## config.mk

```make
export PLATFORM = asap7
export DESIGN_NAME = pcie_tlp_master
export DESIGN_NICKNAME = d
export VERILOG_FILES = /design/src/rtl/pcie_tlp_pkg.sv /design/src/rtl/pcie_tlp_cpl_parser.sv /design/src/rtl/pcie_tlp_master.sv
export SDC_FILE = /design/constraint.sdc
export NUM_CORES = 1
export LEC_CHECK = 0
export BUFFER_PORTS_ARGS = -buffer_cell BUFx2_ASAP7_75t_R
export CAP_MARGIN = 20
export CORE_MARGIN = 1.5
export CORE_UTILIZATION = 55
export CORNER = BC
export DETAILED_ROUTE_END_ITERATION = 10
export PLACE_DENSITY = 0.83
export SLEW_MARGIN = 20
export SYNTH_ARGS = -nofsm -noshare
export SYNTH_HDL_FRONTEND = slang
export SYNTH_SLANG_ARGS = --single-unit
```

## constraint.sdc

```tcl
# times in ps, capacitances in fF
create_clock -name pcie_clk -period 648 [get_ports pcie_clk]
set_input_delay 64.8 -clock pcie_clk [delete_from_list [all_inputs] [get_ports pcie_clk]]
set_output_delay 64.8 -clock pcie_clk [all_outputs]
set_load 1 [all_outputs]
```

## src/rtl/pcie_tlp_pkg.sv

```systemverilog
// ============================================================================
// Module   : pcie_tlp_pkg
// Purpose  : Shared TLP encodings, completion word indices and master FSM
//            state encoding for the ECP3 16-bit PCIe requester/target pair.
// Revision : 1.0 - initial release
// ============================================================================
`default_nettype none

package pcie_tlp_pkg;

  localparam logic [1:0] c_fmt_3dw_nodata = 2'b00;
  localparam logic [1:0] c_fmt_4dw_nodata = 2'b01;
  localparam logic [1:0] c_fmt_3dw_data   = 2'b10;
  localparam logic [1:0] c_fmt_4dw_data   = 2'b11;

  // MRd/MWr share the memory type; Cpl/CplD share the completion type
  localparam logic [4:0] c_type_mem = 5'b00000;
  localparam logic [4:0] c_type_cpl = 5'b01010;

  localparam logic [2:0] c_cpl_sc = 3'b000;
  localparam logic [2:0] c_cpl_ur = 3'b001;
  localparam logic [2:0] c_cpl_ca = 3'b100;

  localparam logic [3:0] c_rxw_hdr0    = 4'd0;
  localparam logic [3:0] c_rxw_hdr1    = 4'd1;
  localparam logic [3:0] c_rxw_cplid   = 4'd2;
  localparam logic [3:0] c_rxw_status  = 4'd3;
  localparam logic [3:0] c_rxw_reqid   = 4'd4;
  localparam logic [3:0] c_rxw_tag     = 4'd5;
  localparam logic [3:0] c_rxw_data_hi = 4'd6;
  localparam logic [3:0] c_rxw_data_lo = 4'd7;

  typedef enum logic [2:0] {
    ST_IDLE     = 3'd0,
    ST_ARB      = 3'd1,
    ST_HDR      = 3'd2,
    ST_DATA     = 3'd3,
    ST_WAIT_CPL = 3'd4,
    ST_DONE     = 3'd5
  } mst_state_e;

endpackage

`default_nettype wire

```

## src/rtl/pcie_tlp_cpl_parser.sv

```systemverilog
// ============================================================================
// Module   : pcie_tlp_cpl_parser
// Purpose  : Walks the shared rx word stream and extracts completion fields;
//            cpl_valid pulses for one cycle after the rx_end of a Cpl/CplD.
// Revision : 1.0 - initial release
// ============================================================================
`default_nettype none

module pcie_tlp_cpl_parser
  import pcie_tlp_pkg::*;
(
  input  logic        pcie_clk,
  input  logic        sys_rst_n,
  input  logic        rx_st,
  input  logic        rx_end,
  input  logic [15:0] rx_data,
  output logic        cpl_valid,
  output logic        cpl_hasdata,
  output logic [2:0]  cpl_status,
  output logic [15:0] cpl_reqid,
  output logic [7:0]  cpl_tag,
  output logic [31:0] cpl_data
);

  logic [3:0] r_idx;
  logic       r_inpkt;
  logic       r_is_cpl;
  logic       w_active;
  logic [3:0] w_idx;

  assign w_active = rx_st | r_inpkt;
  assign w_idx    = rx_st ? c_rxw_hdr0 : r_idx;

  always_ff @(posedge pcie_clk) begin
    if (!sys_rst_n) begin
      r_idx       <= 4'd0;
      r_inpkt     <= 1'b0;
      r_is_cpl    <= 1'b0;
      cpl_valid   <= 1'b0;
      cpl_hasdata <= 1'b0;
      cpl_status  <= 3'd0;
      cpl_reqid   <= 16'd0;
      cpl_tag     <= 8'd0;
      cpl_data    <= 32'd0;
    end else begin
      cpl_valid <= 1'b0;
      if (w_active) begin
        r_inpkt <= ~rx_end;
        r_idx   <= (w_idx == 4'hF) ? w_idx : w_idx + 4'd1;
        case (w_idx)
          c_rxw_hdr0: begin
            r_is_cpl    <= (rx_data[12:9] == c_type_cpl[4:1]);
            cpl_hasdata <= rx_data[14];
          end
          c_rxw_status:  cpl_status      <= rx_data[15:13];
          c_rxw_reqid:   cpl_reqid       <= rx_data;
          c_rxw_tag:     cpl_tag         <= rx_data[15:8];
          c_rxw_data_hi: cpl_data[31:16] <= rx_data;
          c_rxw_data_lo: cpl_data[15:0]  <= rx_data;
          default: ;
        endcase
        // a one-word packet can never be a completion
        if (rx_end) cpl_valid <= rx_st ? 1'b0 : r_is_cpl;
      end
    end
  end

endmodule

`default_nettype wire

```

## src/rtl/pcie_tlp_master.sv

```systemverilog
// ============================================================================
// Module   : pcie_tlp_master
// Purpose  : Single-DW MRd/MWr requester on the ECP3 16-bit tx/rx interface.
//            Optional completion timeout: define PCIE_TLP_MST_TIMEOUT_EN.
// Revision : 1.0 - initial release
// ============================================================================
`default_nettype none

module pcie_tlp_master
  import pcie_tlp_pkg::*;
#(
  parameter logic [15:0] CPL_TIMEOUT = 16'hFFFF,
  parameter logic [7:0]  TAG_INIT    = 8'h00
) (
  input  logic        pcie_clk,
  input  logic        sys_rst_n,
  input  logic [7:0]  bus_num,
  input  logic [4:0]  dev_num,
  input  logic [2:0]  func_num,
  output logic        tx_req,
  input  logic        tx_rdy,
  output logic        tx_st,
  output logic        tx_end,
  output logic [15:0] tx_data,
  input  logic        rx_st,
  input  logic        rx_end,
  input  logic [15:0] rx_data,
  input  logic        mst_req,
  input  logic        mst_we,
  input  logic [61:0] mst_adr,
  input  logic [3:0]  mst_be,
  input  logic [31:0] mst_dat_i,
  output logic [31:0] mst_dat_o,
  output logic        mst_ack,
  output logic        mst_err,
  output logic        busy
);

  mst_state_e  r_state;
  logic [7:0]  r_tag;
  logic [3:0]  r_wcnt;
  logic        r_we;
  logic [61:0] r_adr;
  logic [3:0]  r_be;
  logic [31:0] r_dat;
`ifdef PCIE_TLP_MST_TIMEOUT_EN
  logic [15:0] r_tocnt;
`endif

  logic        w_is64;
  logic [1:0]  w_fmt;
  logic [3:0]  w_hdr_len;
  logic [3:0]  w_len;
  logic [15:0] w_word;
  logic        w_cpl_valid;
  logic        w_cpl_hasdata;
  logic [2:0]  w_cpl_status;
  logic [15:0] w_cpl_reqid;
  logic [7:0]  w_cpl_tag;
  logic [31:0] w_cpl_data;
  logic        w_cpl_match;
  logic        w_cpl_good;

  pcie_tlp_cpl_parser u_cpl_parser (
    .pcie_clk    (pcie_clk),
    .sys_rst_n   (sys_rst_n),
    .rx_st       (rx_st),
    .rx_end      (rx_end),
    .rx_data     (rx_data),
    .cpl_valid   (w_cpl_valid),
    .cpl_hasdata (w_cpl_hasdata),
    .cpl_status  (w_cpl_status),
    .cpl_reqid   (w_cpl_reqid),
    .cpl_tag     (w_cpl_tag),
    .cpl_data    (w_cpl_data)
  );

  // r_adr holds address bits [63:2]; bits [63:32] live in r_adr[61:30]
  assign w_is64    = |r_adr[61:30];
  assign w_fmt     = r_we ? (w_is64 ? c_fmt_4dw_data   : c_fmt_3dw_data)
                          : (w_is64 ? c_fmt_4dw_nodata : c_fmt_3dw_nodata);
  assign w_hdr_len = w_is64 ? 4'd8 : 4'd6;
  assign w_len     = w_hdr_len + (r_we ? 4'd2 : 4'd0);
  assign busy      = (r_state != ST_IDLE);

  assign w_cpl_match = w_cpl_valid && (w_cpl_reqid == {bus_num, dev_num, func_num})
                       && (w_cpl_tag == r_tag);
  assign w_cpl_good  = w_cpl_hasdata && (w_cpl_status == c_cpl_sc);

  always_comb begin
    w_word = 16'h0000;
    case (r_wcnt)
      4'd0: w_word = {1'b0, w_fmt, c_type_mem, 1'b0, 3'b000, 4'b0000};
      4'd1: w_word = 16'h0001;
      4'd2: w_word = {bus_num, dev_num, func_num};
      4'd3: w_word = {r_tag, 4'h0, r_be};
      4'd4: w_word = w_is64 ? r_adr[61:46] : r_adr[29:14];
      4'd5: w_word = w_is64 ? r_adr[45:30] : {r_adr[13:0], 2'b00};
      4'd6: w_word = w_is64 ? r_adr[29:14] : r_dat[31:16];
      4'd7: w_word = w_is64 ? {r_adr[13:0], 2'b00} : r_dat[15:0];
      4'd8: w_word = r_dat[31:16];
      4'd9: w_word = r_dat[15:0];
      default: w_word = 16'h0000;
    endcase
  end

  always_ff @(posedge pcie_clk) begin
    if (!sys_rst_n) begin
      r_state   <= ST_IDLE;
      r_tag     <= TAG_INIT;
      r_wcnt    <= 4'd0;
      r_we      <= 1'b0;
      r_adr     <= 62'd0;
      r_be      <= 4'd0;
      r_dat     <= 32'd0;
      tx_req    <= 1'b0;
      tx_st     <= 1'b0;
      tx_end    <= 1'b0;
      tx_data   <= 16'd0;
      mst_dat_o <= 32'd0;
      mst_ack   <= 1'b0;
      mst_err   <= 1'b0;
`ifdef PCIE_TLP_MST_TIMEOUT_EN
      r_tocnt   <= 16'd0;
`endif
    end else begin
      case (r_state)
        ST_IDLE: begin
          if (mst_req) begin
            r_we    <= mst_we;
            r_adr   <= mst_adr;
            r_be    <= mst_be;
            r_dat   <= mst_dat_i;
            r_wcnt  <= 4'd0;
            tx_req  <= 1'b1;
            r_state <= ST_ARB;
          end
        end
        ST_ARB: begin
          if (tx_rdy) begin
            tx_req  <= 1'b0;
            tx_st   <= 1'b1;
            tx_data <= w_word;
            r_wcnt  <= 4'd1;
            r_state <= ST_HDR;
          end
        end
        ST_HDR, ST_DATA: begin
          tx_st <= 1'b0;
          // r_wcnt is the index of the word being loaded this edge
          if (r_wcnt == w_len) begin
            tx_end  <= 1'b0;
            tx_data <= 16'd0;
            if (r_we) begin
              mst_ack <= 1'b1;
              mst_err <= 1'b0;
              r_state <= ST_DONE;
            end else begin
`ifdef PCIE_TLP_MST_TIMEOUT_EN
              r_tocnt <= 16'd0;
`endif
              r_state <= ST_WAIT_CPL;
            end
          end else begin
            tx_data <= w_word;
            tx_end  <= (r_wcnt == w_len - 4'd1);
            r_wcnt  <= r_wcnt + 4'd1;
            r_state <= (r_wcnt >= w_hdr_len) ? ST_DATA : ST_HDR;
          end
        end
        ST_WAIT_CPL: begin
          if (w_cpl_match) begin
            mst_ack   <= 1'b1;
            mst_err   <= ~w_cpl_good;
            mst_dat_o <= w_cpl_good ? w_cpl_data : 32'd0;
            r_tag     <= r_tag + 8'd1;
            r_state   <= ST_DONE;
          end
`ifdef PCIE_TLP_MST_TIMEOUT_EN
          else if (r_tocnt == CPL_TIMEOUT - 16'd1) begin
            mst_ack   <= 1'b1;
            mst_err   <= 1'b1;
            mst_dat_o <= 32'd0;
            r_tag     <= r_tag + 8'd1;
            r_state   <= ST_DONE;
          end else begin
            r_tocnt <= r_tocnt + 16'd1;
          end
`endif
        end
        ST_DONE: begin
          mst_ack <= 1'b0;
          mst_err <= 1'b0;
          r_state <= ST_IDLE;
        end
        default: r_state <= ST_IDLE;
      endcase
    end
  end

endmodule

`default_nettype wire

```

==> results of run 1 <==
-- layout by cell type, fill, tap and decap left out, types with 2 or more instances in the layout --
master    netlist  final
AND2x2         55     55
AND3x1         54     54
AND4x1         20     20
AND5x1         16     16
AND5x2          2      2
AO21x1         59     59
AO221x1         2      2
AO22x1          5      5
AOI21x1         6      6
AOI22x1         4      4
BUFx2          83    203
BUFx3          13      3
BUFx4           0      3
BUFx4f          0      4
BUFx8           0     24
DFFHQNx1      234    234
INVx1         134    134
INVx2           2      2
INVx3           1      3
NAND2x1       183    182
NAND3x1         9      9
NOR2x1          7      7
OA211x2       192    192
OA21x2         58     58
OA222x2        12     12
OA22x2          6      6
OA33x2          2      2
OAI21x1         8      8
OAI22x1        18     18
OR2x2          22     22
OR3x1          36     36
OR4x1          29     29
OR5x1           6      6
XNOR2x2         6      6
XOR2x2          8      8
-- cells in the mapped netlist, types with 7 or more instances --
library cell and count:
AND2x2 55, AND3x1 54, AND4x1 20, AND5x1 16, AO21x1 59, BUFx2 83, BUFx3 13, DFFHQNx1 234
INVx1 134, NAND2x1 183, NAND3x1 9, NOR2x1 7, OA211x2 192, OA21x2 58, OA222x2 12, OAI21x1 8
OAI22x1 18, OR2x2 22, OR3x1 36, OR4x1 29, XOR2x2 8
-- flip-flops by register name, summed over array words and instances (netlist names), 3 cells and up --
register / count
r_adr: 62
mst_dat_o: 32
r_dat: 32
u_cpl_parser.cpl_data: 32
tx_data: 16
u_cpl_parser.cpl_reqid: 16
r_tag: 8
u_cpl_parser.cpl_tag: 8
r_be: 4
r_wcnt: 4
u_cpl_parser.r_idx: 4
r_state: 3
u_cpl_parser.cpl_status: 3
-- critical path: cells and delay by family, from the launching register on --
family,cells,cell delay (ps)
compound gates,1,23
simple gates,3,136
buf+inv,1,53
flops,1,68
-- kinds of logic after synthesis --
logic type             count (synthesis)  synth area share
AND/OR/NAND/NOR                      440            0.2425
buffers and inverters                239           0.08420
XOR/XNOR                              14           0.01329
AO/OA/AOI/OAI                        376            0.2562
flip-flops                           234            0.4038
-- cell type report --
| cell class | count | share of cell area |
|---|---|---|
| multi-input cells | 830 | 0.4674 |
| flip-flops and latches | 234 | 0.3683 |
| repair buffers | 194 | 0.07831 |
| inverters | 137 | 0.03266 |
| clock buffers | 45 | 0.03235 |
| well taps | 128 | 0.02015 |
| clock inverters | 2 | 0.0007870 |
-- metal layers --
layer,global-route usage,up-vias,routed length [um]
M7,0,-,0
M6,0,0,0
M5,0.02604,2,153
M4,0.03512,166,594
M3,0.2084,1022,1826
M2,0.2677,6825,1445
M1,-,4851,-
-- report_power, final --
part / switching [W] / internal (W)
combinational: 0.000103 / 0.000102
clock: 0.000193 / 0.000222
sequential: 0.0000411 / 0.000599
-- final timing paths --
kind                        endpoint  cells after the start               startpoint  slack (ps)
max reg2reg    r_adr[5]$_SDFFE_PN0P_                      5  r_state[2]$_SDFFE_PN0P_         286
max            r_adr[5]$_SDFFE_PN0P_                      5  r_state[2]$_SDFFE_PN0P_         286
min reg2reg  tx_data[6]$_SDFFE_PN0P_                      1  tx_data[6]$_SDFFE_PN0P_          36
min           r_adr[16]$_SDFFE_PN0P_                      2              mst_adr[16]           9
-- stage by stage --
stage	setup WS (ps)	instance area (um^2)	utilization	cells	hold slack (ps)
after global routing	288.1	185.3	0.6128	1570	5.994
final	286.4	185.3	0.6128	1570	9.336
after global placement	315.4	178.8	0.5914	1522	35.53
after floorplan	402.0	169.0	-	1303	34.37
after CTS	305.6	185.3	0.6128	1570	7.958
after detailed placement	312.3	179.1	0.5924	1523	35.51
==> results.md, run 1 <==
- Max_cap viols: 0
- Crit path time final: 361.6 ps
- Core ar.: 302.3 um^2
- HPWL Detailed: 2952 um
- Synth top area cells: DFFHQNx1 40%, OA211x2 13%, NAND2x1 9.5%
- Die height: 20.53 um
- Post-CTS Hold Buffers: 0
- Vias: 12870
- Worst EP required: 711 ps
- Chip width: 20.53 um
- Maximum clock frequency: 2.765 GHz
- Slowest stage delay, CP: 68 ps
- Worst slew pin tran: 208.5 ps
- CP max FO: 106
- Antenna cells: 0
- Ys Warns: 1
- Setup crit start kind: flip-flop
- Fraction of layout cells with a size suffix above 1: 0.4230
- Seq/Total Area, Yosys: 0.4038
- Synth Area per Inst: 0.1297 um^2
- Clock latency on the worst-skew pair: 75 ps
- Vias in the first global route: 11420
- Mapped Area: 169.0 um^2
- Largest net degree at the start of global routing: 107
- WS Path Type: reg2reg
- Grt ovf: 0
- Tcrit/Tclk final: 0.5581
- DRC viols: 0
- RSZ-0062 raised after global routing: false
- Number of DRC markers in iteration 0: 508
- Die footprint: 421.4 um^2
- IO Pins: 191
- Row cnt: 64
- Register bit total from synthesis: 234
- Instance count of the mapped netlist: 1303
- Slowest stage cell, crit path: DFFHQNx1
- Multi-input logic area: 86.59 um^2
- CTS Buffer Depth: 3
- Final Hold Viols: 0
- DR pass1 iterations: 4
- Final worst clock skew: 8.814 ps
- Leakage power: 119.8 nW
- Port Buf Inserts: 190
- # clock sinks: 234
- Slew margin rel.: 0.3485
- Top cell type's share of synthesized area: 0.4038
- First-pass GRT wire length: 6163 um
- Synth unique cells: 39
- Starting density of the core: 0.5590
- Status: finished, final reports clean
- Pwr Density: 6798 mW/mm^2
- CTS tree: done
- Total global-route track usage: 0.1099
- Final net count: 1561
- Setup TNS: 0 ps
- PostCTS Resize Cnt: 0
- CTS Buf Count: 27
- Post-synth ARST share: 0
- WP data arrival: 425 ps
- Routability cong.: 0.6189
- CTS H-tree lvls: 1
- Crit-path cells: AND3x1 -> NAND2x2 -> BUFx6f -> NAND2x1 -> OA211x2
- Post-Route WL: 4019 um
- Postcts setup bufs: 0
- Via/cell ratio: 8.195
- Cell taking the most area after synthesis: DFFHQNx1
- Mapped Nets: 1440
- Fin. max-slew vios: 0
- Synth-to-layout area growth: 9.619%
- DR WL/cell: 2.560 um
- Count of final setup violators: 0
- Peak supply drop: 2516 uV
- ANT nets after route: 0
- Type of element capturing the critical path: flip-flop
- FF/Latch Area: 68.23 um^2
- Main synth FF type: DFFHQNx1
- Reg clk slew, reported paths: 12 ps
- Layout fillers: 1566
- Worst Hold Class: in2reg
- Total power: 0.001259 W
- CTS Root Cell: BUFx4
Note: power is estimated with default switching activity, not from simulation.
==> run 2: changes to the inputs <==
--- a/config.mk
+++ b/config.mk
@@ -8,7 +8,7 @@
 export BUFFER_PORTS_ARGS = -buffer_cell BUFx2_ASAP7_75t_R
 export CAP_MARGIN = 20
 export CORE_MARGIN = 1.5
-export CORE_UTILIZATION = 55
+export CORE_UTILIZATION = 53
 export CORNER = BC
 export DETAILED_ROUTE_END_ITERATION = 10
 export PLACE_DENSITY = 0.83
==> constraint.sdc (replaced) <==
# times in ps, capacitances in fF
create_clock -name pcie_clk -period 310 [get_ports pcie_clk]
set_input_delay 31 -clock pcie_clk [delete_from_list [all_inputs] [get_ports pcie_clk]]
set_output_delay 31 -clock pcie_clk [all_outputs]
set_load 1 [all_outputs]
==> run 2 against run 1 <==
Against the previous run:
- global-route usage is 1.6 points higher
- first-iteration DRC count is 22% higher
- die area is 3.2% higher
- clock power is 140% higher
- largest cell class unchanged
- worst hold slack worse by 7.7 ps
- utilization is 6.5 points higher
- critical path depth is 1 higher
- critical path type unchanged
- combinational power grew to 2.8 times the previous value
- total power is 130% higher
- cell count is 22% higher
==> results.md, run 2 (synthesized netlist as in run 1, its figures left out) <==
- Tcrit/Tclk final: 0.9040
- HPWL Detailed: 3070 um
- Core ar.: 312.7 um^2
- Final Cell Area: 211.8 um^2
- CTS Buf Count: 27
- IO Pins: 191
- Post-Route WL: 4752 um
- Postcts setup bufs: 0
- CTS tree: done
- Chip width: 20.86 um
- RSZ-0062 raised after global routing: false
- Vias: 15070
- Largest Register: r_adr
- Starting density of the core: 0.5404
- Reg clk slew, reported paths: 14 ps
- Fin. max-slew vios: 0
- Setup crit start kind: flip-flop
- Layout fillers: 1347
- CTS Root Cell: BUFx4
- DR WL/cell: 2.481 um
- Max reg flops: 62
- DP Area: 181.2 um^2
- Peak supply drop: 4546 uV
- WP data arrival: 346 ps
- Number of DRC markers in iteration 0: 618
- Max_cap viols: 0
- Most frequent cells in the layout: 518 x BUFx2, 234 x DFFHQNx1, 192 x OA211x2, 182 x NAND2x1, 134 x INVx1
- Routability cong.: 0.6130
- Pwr Density: 13640 mW/mm^2
- Slew margin rel.: 0.008735
- Crit path time final: 280.3 ps
- Die footprint: 435.0 um^2
- Crit path launch: r_state[2]$_SDFFE_PN0P_
- Fin worst setup slack: 29.74 ps
- Type of element capturing the critical path: flip-flop
- Fin util: 0.6773
- Setup TNS: 0 ps
- Vias in the first global route: 13660
- Final net count: 1903
- Die height: 20.86 um
- Worst slew pin tran: 317.2 ps
- DRC viols: 0
- CTS Buffer Depth: 3
- Fraction of layout cells with a size suffix above 1: 0.5339
- Row cnt: 65
- Antenna cells: 0
- Via/cell ratio: 7.871
- FF/Latch Area: 68.23 um^2
- Status: finished, final reports clean
- Final Hold Viols: 0
- Post-placement setup slack: 43.29 ps
- # clock sinks: 234
- First-pass GRT wire length: 7150 um
- Synth-to-layout area growth: 25.34%
- Worst Hold Class: in2reg
- Clock latency on the worst-skew pair: 76 ps
- Total global-route track usage: 0.1259
- Worst reg2reg path startpoint: r_state[2]$_SDFFE_PN0P_
- Grt ovf: 0
- Maximum clock frequency: 3.568 GHz
- DR pass1 iterations: 4
- Multi-input logic area: 86.59 um^2
- Most common cell after layout, fill and taps aside: BUFx2
- Port Buf Inserts: 190
- CTS H-tree lvls: 1
- PostCTS Resize Cnt: 0
- Final worst clock skew: 8.421 ps
- ANT nets after route: 0
- WS Path Type: reg2reg
- Worst EP required: 376 ps
- CP max FO: 72
- Largest net degree at the start of global routing: 144
- Count of final setup violators: 0
- Leakage power: 138.4 nW
- HP Start: mst_dat_i[26]
-- run 2: changes by cell type in the layout (fill, tap and decap cells not counted) --
cell,before,now
BUFx4f,4,12
BUFx12,0,1
BUFx3,3,18
BUFx16f,1,0
BUFx2,203,518
BUFx6f,1,5
INVx3,3,2
BUFx24,0,2
-- run 2: worst max-delay path, stage by stage (launching register included) --
cell and delay (ps):
DFFHQNx1 68, AND3x1 58, NAND2x2 23, BUFx24 30, NAND2x1 23, OA211x2 23
BUFx2 13
-- run 2: cell type report --
class                      count  area share
clock inverter                 1   0.0003442
tap                          130     0.01790
inverter                     137     0.02857
clock buffer                  47     0.03311
sequential                   234      0.3221
multi-input combinational    830      0.4088
timing repair buffer         536      0.1892
-- run 2: final timing paths --
| path | endpoint | slack, ps | depth (start not counted) |
|---|---|---|---|
| worst max register to register | r_adr[38]$_SDFFE_PN0P_ | 30 | 6 |
| worst min register to register | tx_data[11]$_SDFFE_PN0P_ | 36 | 1 |
| worst min-delay path | r_dat[26]$_SDFFE_PN0P_ | 2 | 4 |
| worst max-delay path | r_adr[38]$_SDFFE_PN0P_ | 30 | 6 |
-- run 2: what timing repair did --
item | in CTS | in global routing
setup endpoints to repair | 0 | 0
hold buffers | 309 | 14
hold endpoints to repair | 170 | 14
-- run 2: routing by layer --
layer | global-route usage | wire, um | up-vias | share of wire
M7 | 0 | 0 | - | 0
M6 | 0 | 4 | 0 | 0.00084
M5 | 0.03332 | 211 | 8 | 0.044
M4 | 0.04411 | 735 | 241 | 0.15
M3 | 0.2579 | 2298 | 1467 | 0.48
M2 | 0.2772 | 1501 | 7821 | 0.32
M1 | - | - | 5536 | -
-- run 2: metrics by stage --
stage / power (W) / hold WS [ps] / instances
6_report: 0.002890 / 1.629 / 1915
4_1_cts: 0.002850 / 0.002158 / 1901
5_1_grt: 0.002935 / 0.05600 / 1915
3_3_place_gp: 0.001791 / 35.49 / 1544
2_1_floorplan: 0.001703 / 34.37 / 1303
3_5_place_dp: 0.001795 / 35.67 / 1544
-- run 2: report_power, final --
part / switching, W / total [W] / internal [W]
clock network: 0.000427 / 0.000983 / 0.000556
logic: 0.000271 / 0.000575 / 0.000304
registers: 0.0000807 / 0.00133 / 0.00125
==> run 3: changes to the inputs <==
--- a/config.mk
+++ b/config.mk
@@ -10,8 +10,9 @@
 export CORE_MARGIN = 1.5
 export CORE_UTILIZATION = 53
 export CORNER = BC
+export CTS_CLUSTER_SIZE = 40
 export DETAILED_ROUTE_END_ITERATION = 10
-export PLACE_DENSITY = 0.83
+export PLACE_DENSITY_LB_ADDON = 0.25
 export SLEW_MARGIN = 20
 export SYNTH_ARGS = -nofsm -noshare
 export SYNTH_HDL_FRONTEND = slang
==> run 3 against run 2 <==
Against the previous run:
- utilization grew 0.20 points
- highest routed layer unchanged
- non-clock buffer count grew 23
- total power shrank 3.2%
- register-to-register slack is essentially flat
- clock-buffer cell count shrank 2
- final area grew 0.30%
- sequential share of layout area shrank 0.095 points
- critical endpoint is now tx_data[7]$_SDFFE_PN0P_
- fmax is essentially flat
- first-iteration DRC count shrank 40%
- routed wire length shrank 2.4%
==> results.md, run 3 (synthesized netlist as in run 1, its figures left out) <==
- Status: finished, final reports clean
- # clock sinks: 234
- Port Buf Inserts: 190
- Via/cell ratio: 7.579
- Fin. max-slew vios: 0
- P_int: 0.002033 W
- Fraction of layout cells with a size suffix above 1: 0.5396
- Row cnt: 65
- Postcts setup bufs: 0
- Slew margin rel.: 0.2338
- CTS H-tree lvls: 1
- Crit path launch: r_adr[58]$_SDFFE_PN0P_
- Antenna cells: 0
- IO Pins: 191
- Total global-route track usage: 0.1223
- Worst path buffer plus inverter count: 1
- WP data arrival: 339 ps
- Most common cell after layout, fill and taps aside: BUFx2
- Grt ovf: 0
- DR pass1 iterations: 4
- CP max FO: 16
- Reg clk slew, reported paths: 13 ps
- Largest net degree at the start of global routing: 151
- Setup TNS: 0 ps
- Final net count: 1926
- Clk pwr share: 0.317
- HP Start: mst_dat_i[29]
- Clock latency on the worst-skew pair: 74 ps
- ANT nets after route: 0
- Worst EP required: 368 ps
- Count of final setup violators: 0
- Core ar.: 312.7 um^2
- WS Path Type: reg2reg
- Cell mode on critical path: OA21x2
- First-pass GRT wire length: 6948 um
- Pwr Density: 13160 mW/mm^2
- Final worst clock skew: 5.172 ps
- Max_cap viols: 0
- DRC viols: 0
- Switching portion of total power: 0.2728
- CTS tree: done
- Leakage power: 138.6 nW
- Most frequent cells in the layout: 541 x BUFx2, 234 x DFFHQNx1, 192 x OA211x2, 182 x NAND2x1, 134 x INVx1
- Tcrit/Tclk final: 0.9048
- Max reg flops: 62
- CP top delay family: simple AND/OR/NAND/NOR gates
- Worst reg2reg path startpoint: r_adr[58]$_SDFFE_PN0P_
- RSZ-0062 raised after global routing: false
- Starting density of the core: 0.5404
- Chip width: 20.86 um
- Final Hold Viols: 0
- HPWL Detailed: 3092 um
- Setup crit start kind: flip-flop
- Vias: 14680
- CTS Buf Count: 27
- Maximum clock frequency: 3.565 GHz
- Vias in the first global route: 13270
- DR WL/cell: 2.394 um
- R2r worst-path depth: 8
- CTS Buffer Depth: 3
- Crit-path cells: AND4x1 -> AND5x2 -> NAND2x1 -> OA21x2 -> OA21x2 -> OR4x1 -> BUFx3 -> OAI22x1
- Flop pwr share: 0.477
- Post-Route WL: 4638 um
- Die footprint: 435.0 um^2
- CTS Root Cell: BUFx4
- Worst slew pin tran: 245.2 ps
- Largest Register: r_adr
- Logic pwr share: 0.207
- P_sw: 0.0007628 W
- Synth-to-layout area growth: 25.71%
- Stages on worst setup path: 8
- Min-Delay Path Depth: 4
- Crit path time final: 280.5 ps
- Type of element capturing the critical path: flip-flop
- Number of DRC markers in iteration 0: 372
- Peak supply drop: 3680 uV
- Slowest stage cell, crit path: DFFHQNx1
- Worst hold slack: 3.003 ps
- Die height: 20.86 um
- Slowest stage delay, CP: 48 ps
- Routability cong.: 0.6124
- Worst Hold Class: in2reg
run 3: tightest hold or removal path, cell delays in order:
cell     delay [ps]
BUFx2            11
BUFx2            12
BUFx2            12
OA211x2          22
run 3: what timing repair did:
| item | in CTS | in global routing |
|---|---|---|
| hold buffers | 321 | 18 |
| hold endpoints to repair | 171 | 34 |
| resized for setup | 0 | 0 |
run 3: power groups by stage:
stage	sequential (W)	clock (W)	combinational (W)
final	0.00133	0.000885	0.000578
after global routing	0.00133	0.000922	0.000599
after CTS	0.00133	0.000885	0.000557
after detailed placement	0.00136	0	0.000431
after global placement	0.00136	0	0.000429
after floorplan	0.00134	0	0.000361
run 3: cell type report:
type                            count  area (um^2)
Multi-Input combinational cell    830        86.59
Inverter                          137        6.051
Clock inverter                      2       0.1895
Sequential cell                   234        68.23
Tap cell                          130        3.791
Fill cell                        1602        100.3
Timing Repair Buffer              559        41.55
Clock buffer                       45        6.036
run 3: metal layers:
metal	global-route usage	up-vias	wire length (um)
M1	-	5581	-
M2	0.2819	7734	1646
M3	0.2398	1181	2183
M4	0.04678	181	625
M5	0.02860	4	180
M6	0	0	1
M7	0	-	0
run 3: final timing paths:
check                       endpoint  slack, ps
max          tx_data[7]$_SDFFE_PN0P_         30
min           r_dat[29]$_SDFFE_PN0P_          3
max reg2reg  tx_data[7]$_SDFFE_PN0P_         30
min reg2reg  tx_data[6]$_SDFFE_PN0P_         36
run 3: stage by stage:
step	setup WS, ps	cell area, um^2	total power (W)	utilization	cells
final	29.50	212.4	0.002796	0.6793	1937
after global routing	26.99	212.4	0.002855	0.6793	1937
after CTS	35.16	211.1	0.002772	0.6751	1919
after detailed placement	44.01	181.5	0.001795	0.5804	1551
after global placement	45.72	181.5	0.001793	0.5804	1551
after floorplan	65.26	169.0	0.001703	-	1303
